===== config.mk =====
export PLATFORM = asap7
export DESIGN_NAME = rapcla_error_monitor
export DESIGN_NICKNAME = d
export VERILOG_FILES = /design/src/rtl/rapcla_error_monitor.sv
export SDC_FILE = /design/constraint.sdc
export NUM_CORES = 1
export LEC_CHECK = 0
export CAP_MARGIN = 20
export CORE_MARGIN = 1.5
export CORE_UTILIZATION = 40
export CORNER = WC
export DETAILED_ROUTE_END_ITERATION = 12
export DONT_BUFFER_PORTS = 1
export HOLD_SLACK_MARGIN = 8.0
export SLEW_MARGIN = 0
export SYNTH_ARGS = -nofsm -noshare
export SYNTH_HDL_FRONTEND = slang
export SYNTH_SLANG_ARGS = --single-unit

===== constraint.sdc =====
# times in ps, capacitances in fF
create_clock -name CLK -period 1580 [get_ports CLK]
set_input_delay 0 -clock CLK [delete_from_list [all_inputs] [get_ports CLK]]
set_output_delay 0 -clock CLK [all_outputs]
set_load 10 [all_outputs]

===== src/rtl/rapcla_error_monitor.sv =====
// Error-metric monitor for the RAPCLA adder: compares the approximate SUM/COUT
// against the exact sum and reports error count, max and total error distance per window.
module rapcla_error_monitor #(
   parameter int SIZE      = 16,
   parameter int groupsize = 8,
   parameter int NSAMP     = 16,
   parameter int CNT_W     = 16,
   parameter int ACC_W     = 32
) (
   input  logic                      CLK,
   input  logic                      RST,
   input  logic                      START,
   input  logic                      IN_VALID,
   output logic                      IN_READY,
   input  logic [SIZE:1]             A,
   input  logic [SIZE:1]             B,
   input  logic                      CIN,
   input  logic [SIZE:1]             SUM,
   input  logic                      COUT,
   input  logic [SIZE/groupsize:1]   ApproxRCON,
   output logic                      REPORT_VALID,
   output logic [CNT_W-1:0]          ERR_COUNT,
   output logic [SIZE:0]             MAX_ED,
   output logic [ACC_W-1:0]          SUM_ED,
   output logic [SIZE/groupsize:1]   WIN_RCON,
   output logic                      ABORT
);

   typedef enum logic [1:0] {S_IDLE, S_RUN, S_DRAIN, S_REPORT} state_t;

   state_t                    r_state;
   state_t                    w_next;

   logic                      w_accept;
   logic                      w_mismatch;
   logic                      w_take;
   logic                      w_last;
   logic                      w_empty;
   logic                      w_clear;
   logic [SIZE:0]             w_ed;
   logic [ACC_W:0]            w_sum_ext;

   logic [CNT_W-1:0]          r_cnt;
   logic [SIZE/groupsize:1]   r_rcon;
   logic                      r_s1_v;
   logic [SIZE:0]             r_exact;
   logic [SIZE:0]             r_approx;
   logic                      r_s2_v;
   logic [SIZE:0]             r_ed;
   logic [CNT_W-1:0]          r_acc_err;
   logic [SIZE:0]             r_acc_max;
   logic [ACC_W-1:0]          r_acc_sum;
   logic                      r_report_valid;
   logic                      r_abort;
   logic [CNT_W-1:0]          r_err_count;
   logic [SIZE:0]             r_max_ed;
   logic [ACC_W-1:0]          r_sum_ed;
   logic [SIZE/groupsize:1]   r_win_rcon;

   // A sample whose setting differs from the window setting is consumed but dropped.
   assign w_accept   = (r_state == S_RUN) && IN_VALID;
   assign w_mismatch = w_accept && (r_cnt != '0) && (ApproxRCON != r_rcon);
   assign w_take     = w_accept && !w_mismatch;
   assign w_last     = w_take && (r_cnt == CNT_W'(NSAMP - 1));
   assign w_empty    = !r_s1_v && !r_s2_v;
   assign w_clear    = ((r_state == S_IDLE) && START) || w_mismatch;

   always_comb begin
      w_next   = r_state;
      IN_READY = 1'b0;
      case (r_state)
         S_IDLE:   if (START) w_next = S_RUN;
         S_RUN: begin
            IN_READY = 1'b1;
            if (w_mismatch)  w_next = S_IDLE;
            else if (w_last) w_next = S_DRAIN;
         end
         S_DRAIN:  if (w_empty) w_next = S_REPORT;
         S_REPORT: w_next = S_IDLE;
         default:  w_next = S_IDLE;
      endcase
   end

   always_ff @(posedge CLK) begin
      if (RST) r_state <= S_IDLE;
      else     r_state <= w_next;
   end

   always_comb begin
      w_ed      = (r_exact >= r_approx) ? (r_exact - r_approx) : (r_approx - r_exact);
      w_sum_ext = {1'b0, r_acc_sum} + (ACC_W + 1)'(r_ed);
   end

   always_ff @(posedge CLK) begin
      if (RST) begin
         r_cnt          <= '0;
         r_rcon         <= '0;
         r_s1_v         <= 1'b0;
         r_exact        <= '0;
         r_approx       <= '0;
         r_s2_v         <= 1'b0;
         r_ed           <= '0;
         r_acc_err      <= '0;
         r_acc_max      <= '0;
         r_acc_sum      <= '0;
         r_report_valid <= 1'b0;
         r_abort        <= 1'b0;
         r_err_count    <= '0;
         r_max_ed       <= '0;
         r_sum_ed       <= '0;
         r_win_rcon     <= '0;
      end else begin
         r_abort        <= w_mismatch;
         r_report_valid <= (r_state == S_DRAIN) && w_empty;

         if ((r_state == S_IDLE) && START) r_cnt <= '0;
         else if (w_take)                  r_cnt <= r_cnt + CNT_W'(1);

         if (w_take && (r_cnt == '0)) r_rcon <= ApproxRCON;

         r_s1_v <= w_take;
         if (w_take) begin
            r_exact  <= {1'b0, A} + {1'b0, B} + (SIZE + 1)'(CIN);
            r_approx <= {COUT, SUM};
         end

         r_s2_v <= r_s1_v && !w_mismatch;
         if (r_s1_v) r_ed <= w_ed;

         if (w_clear) begin
            r_acc_err <= '0;
            r_acc_max <= '0;
            r_acc_sum <= '0;
         end else if (r_s2_v) begin
            if ((r_ed != '0) && (r_acc_err != '1)) r_acc_err <= r_acc_err + CNT_W'(1);
            if (r_ed > r_acc_max) r_acc_max <= r_ed;
            // Total error distance sticks at all-ones once it overflows.
            if (w_sum_ext[ACC_W]) r_acc_sum <= '1;
            else                  r_acc_sum <= w_sum_ext[ACC_W-1:0];
         end

         if ((r_state == S_DRAIN) && w_empty) begin
            r_err_count <= r_acc_err;
            r_max_ed    <= r_acc_max;
            r_sum_ed    <= r_acc_sum;
            r_win_rcon  <= r_rcon;
         end
      end
   end

   assign REPORT_VALID = r_report_valid;
   assign ABORT        = r_abort;
   assign ERR_COUNT    = r_err_count;
   assign MAX_ED       = r_max_ed;
   assign SUM_ED       = r_sum_ed;
   assign WIN_RCON     = r_win_rcon;

endmodule


# Yosys cells after proc, flatten, opt, wreduce, memory -nomap -nowiden

Index checks and enable logic that the tools add are counted.

Register bits after elaboration: 207
Input bits: 56
Output and inout bits: 70
Logic and storage cells: 67

Add/subtract/negate cells: 7
$lt $le $gt $ge: 2
Eq/ne operators: 9
Mux-type cells: 8
Reduce and logical (&&, ||, !) cells: 24

Operator list:

| operator                | count |
|---|---|
| $sub A17 B17 Y17        | 2 |
| $add A32 B17 Y33        | 1 |
| $add A16 B1 Y16 const B | 2 |
| $mux W32                | 1 |
| $add A16 B16 Y17        | 1 |
| $add A17 B1 Y17         | 1 |
| $ge A17 B17 Y1          | 1 |
| $gt A17 B17 Y1          | 1 |
| $mux W17                | 1 |
| $reduce_bool A17 Y1     | 1 |
| $eq A16 B4 Y1 const B   | 1 |
| $logic_not A16 Y1       | 1 |
| $ne A16 B16 Y1 const B  | 1 |
| $reduce_bool A16 Y1     | 1 |
| $logic_and A1 B1 Y1     | 11 |
| $mux W2                 | 4 |
| $pmux W2 S4             | 1 |
| $eq A2 B2 Y1 const B    | 2 |
| $ne A2 B2 Y1 const B    | 2 |
| $reduce_and A2 Y1       | 2 |
| $reduce_or A2 Y1        | 2 |
| $logic_not A1 Y1        | 3 |
| $ne A3 B3 Y1 const B    | 1 |
| $reduce_and A3 Y1       | 1 |
| 5 further kinds         | 5 |

# Longest topological paths before layout

Word-level depth: 10
Mapped depth: 13
Gate-level depth less buffers: 12

# Worst setup path after synthesis

No wires, ideal clock.

Path kind: reg2reg
Start: register r_ed[0]
End: register r_acc_sum[9]
Library setup time: 27.6 ps
Data arrival time: 656.1 ps
Required time: 1,552.4 ps
Path slack: 896.3 ps
Cell stages (with the launch flop): 14
Path buffers: 2
Clock period less this slack: 683.7 ps
Cells stage by stage: DFFHQNx1 > OR2x2 > FAx1 > INVx1 > MAJx2 > MAJx2 > OA31x2 > OA211x2 > OA21x2 > OA31x2 > BUFx2 > AOI21x1 > OA211x2 > BUFx2

Cells in the longest elaborated chain, start to end: 2

RTL lines:

| item                   | RTL line | RTL |
|---|---|---|
| start, declared        | 49       | `logic [SIZE:0] r_ed;` |
| start signal, assigned | 128      | `if (r_s1_v) r_ed <= w_ed;` |
| $add A32 B17 Y33       | 91       | `w_sum_ext = {1'b0, r_acc_sum} + (ACC_W + 1)'(r_ed);` |
| $mux W32               | 138      | `if (w_sum_ext[ACC_W]) r_acc_sum <= '1;` |
| end signal, assigned   | 139      | `else r_acc_sum <= w_sum_ext[ACC_W-1:0];` |
| end, declared          | 52       | `logic [ACC_W-1:0] r_acc_sum;` |

Every way passes these cells.
A chain may end at the register's enable or synchronous reset.

# Worst setup path in the final report

Start: register r_cnt[12]
End: register r_cnt[15]

Cells in the longest elaborated chain, start to end: 5
Elaborated cells between the ends (all ways): 6
Those cells by class: add/sub (1); reduce/logical (5)

RTL lines:

| item                                                    | RTL line | RTL |
|---|---|---|
| start, declared                                         | 43       | `logic [CNT_W-1:0] r_cnt;` |
| start signal, assigned                                  | 117      | `else if (w_take) r_cnt <= r_cnt + CNT_W'(1);` |
| branches (longest 5 deep; another with $add A16 B1 Y16) | --       |  |

Several ways; the timed one is not identified.

==> results.json <==
{
  "cts_buffers": 14,
  "yosysTopAreaCellShare_pct": 31.54,
  "io_buffers": 0,
  "tns_ps": 0,
  "rsz0062_at_grt": "false",
  "core_sq_um": 471.2,
  "insertedDiodeCount": 0,
  "drc": 0,
  "die-area_sq_um": 618.7,
  "start_util_pct": 40.62,
  "grt_max_degree": 76,
  "synth_area_sq_um": 191.4,
  "rows": 80,
  "max_freq_ghz": 1.340,
  "p_int_mw": 0.2230,
  "status": "complete, no violations",
  "wl_m2_um": 1501,
  "ys_seq_elements": 207,
  "die_y_um": 24.87,
  "wl_per_cell_um": 2.136,
  "p_total_mw": 0.3076,
  "wl_m3_um": 1740,
  "drt-pass1-iter-count": 4,
  "required_ps": 1676,
  "drt.antenna.violating_nets": 0,
  "postCtsSetupBuffers": 0,
  "synth.net_count": 1603,
  "ys_warn_count": 1,
  "wl_m4_um": 242,
  "grt_pass1_vias": 11245,
  "fp.dieW_um": 24.87,
  "ys_top_cells_by_area": "DFFHQNx1 (32%), OA211x2 (9.7%), BUFx2 (7.7%), NAND2x1 (7.4%), XNOR2x2 (4.5%)",
  "ir_worst_vdd_mv": 1.061,
  "place_congestion": 0.5605,
  "crit_fanout": 19,
  "cts_max_level": 1,
  "timing.rr.start": "r_cnt[12]",
  "power.leakage_nw": 2589,
  "worstHoldStart": "B[14]",
  "insertion_delay_ps": 117,
  "ys_seq_area_share_pct": 31.54,
  "hold_viol_final": 0,
  "most-common-layout-cells": "DFFHQNx1 (206), NAND2x1 (163), BUFx2 (163)",
  "grt_usage_pct": 6.813,
  "yosysTopAreaCell": "DFFHQNx1",
  "cellPowerDensity_nw_per_um2": 1550,
  "grt_first_pass_wirelength_um": 5674,
  "finalSetupViolations": 0,
  "skew_ps": 10.22,
  "synth_cell_types": 40,
  "p_switching_mw": 0.08205,
  "slew_viol_final": 0,
  "clk_pin_slew_ps": 22,
  "min_path_type": "in -> reg",
  "crit_path_end_kind": "flip-flop",
  "layout-drive-gt1-share_pct": 45.44,
  "drtIter0Drc": 403,
  "netSwitchingFraction_pct": 26.67,
  "power_frac_seq_pct": 42.7,
  "routed_wl_um": 3595,
  "start_kind": "flip-flop",
  "area_growth_pct": 3.702,
  "power_frac_comb_pct": 24.9,
  "cts_tree": "built",
  "slew_headroom_pct": 22.25,
  "via_count": 12251,
  "tightest_slew_ps": 248.8,
  "timing.hold.ws_ps": 13.62,
  "worst-setup-path-type": "reg -> reg",
  "crit_start": "r_cnt[12]",
  "overflow": 0,
  "layout_commonest_cell": "DFFHQNx1",
  "fin_crit_ps": 746.2,
  "post-route-period-util_pct": 47.23,
  "final_nets": 1575,
  "io_pins": 126,
  "synth_area_per_cell_sq_um": 0.1240,
  "hpwlAfterDp_um": 2666,
  "worstPathArrival_ps": 843,
  "dp.cells": 1503,
  "cts_sinks": 207,
  "clockBufferDepth": 3,
  "instances_no_fill": 1683,
  "syn_inst": 1544,
  "maxCapViolCount": 0,
  "root_buffer": "BUFx8",
  "pwr-share-clk_pct": 32.4,
  "vias_per_cell": 7.279
}
[what timing repair did]
action                    CTS  global route
hold buffers              157             0
hold endpoints to repair   63             0
resized for setup           0             0
[stage by stage]
step	area, sq um	worst slack [ps]	util (%)
final	198.5	833.8	42.12
after global routing	198.5	819.6	42.12
after CTS	198.5	838.3	42.12
after detailed placement	181.5	837.4	38.51
after global placement	181.5	844.0	38.51
after floorplan	191.4	896.3	-
[state kept, by name, indices dropped and copies added, names as in the netlist, 2 cells and up]
| signal | cells |
|---|---|
| r_acc_max | 17 |
| r_rcon | 2 |
| SUM_ED | 32 |
| MAX_ED | 17 |
| r_approx | 17 |
| r_exact | 17 |
| r_acc_sum | 32 |
| WIN_RCON | 2 |
| r_acc_err | 16 |
| r_state | 2 |
| r_ed | 17 |
| ERR_COUNT | 16 |
| r_cnt | 16 |
[worst max-delay path, stage by stage, from the launching register on]
cell and delay (ps):
DFFHQNx1 99, AND4x1 61, AND4x1 62, OAI21x1 79, OR3x1 81, OR4x1 83
OR5x1 100, OR4x1 73, XOR2x2 56, AND2x4 26
[synth_stat cells]
cell,n
AO21x1,41
OR3x1,53
OAI22x1,1
OR2x2,57
OA21x2,30
AOI221x1,6
XNOR2x2,54
OA31x2,10
AND2x4,1
OA33x2,3
AO31x2,6
FAx1,3
NAND2x1,163
OR4x1,13
OR5x1,9
XNOR2x1,1
BUFx3,5
MAJx2,48
AO211x2,5
AND3x1,45
DFFHQNx1,207
OAI21x1,19
INVx1,159
AOI21x1,31
AND2x2,74
OA221x2,1
AOI211x1,5
AOI22x1,3
NOR3x1,7
AO22x1,9
AO221x1,7
AND5x1,2
NOR2x1,25
NAND3x1,2
AND4x1,13
XOR2x2,50
AO32x1,10
BUFx2,203
OA22x2,4
OA211x2,159
[cells by family after synthesis]
logic type	after synthesis	synth area share (%)
AO/OA/AOI/OAI	350	22.51
buffers and inverters	367	11.59
adder cells (fa/ha/maj)	51	3.611
flip-flops	207	31.54
XOR/XNOR	105	8.806
AND/OR/NAND/NOR	464	21.95
[area by class of cell]
type,count,area [sq um]
fill,2239,272.7
multi-input combinational,970,108.9
sequential,207,60.38
timing repair buffer,164,12.01
inverter,159,6.984
clock buffer,21,5.438
tap,160,4.666
clock inverter,2,0.1458
[power groups by stage]
| stage | sequential (mW) | combinational [mW] | clock [mW] |
|---|---|---|---|
| after CTS | 0.131 | 0.0770 | 0.102 |
| after detailed placement | 0.135 | 0.0690 | 0 |
| final | 0.131 | 0.0767 | 0.0997 |
| after floorplan | 0.134 | 0.0676 | 0 |
| after global routing | 0.131 | 0.0807 | 0.105 |
| after global placement | 0.135 | 0.0687 | 0 |
[worst paths after layout]
path	endpoint	slack (ps)	cells after the start
setup / recovery	r_cnt[15]	834	9
hold reg to reg	r_acc_sum[31]	87	1
hold / removal	r_exact[13]	14	6
setup reg to reg	r_cnt[15]	834	9
[routing by layer]
layer,global-route usage [%],share of wire [%],vias up
M7,0,0,-
M6,0,0,0
M5,1.562,3.1,0
M4,1.531,6.7,88
M3,13.97,48,448
M2,16.00,42,6658
M1,-,-,5057
No activity file was read; power rests on OpenSTA's default activity.
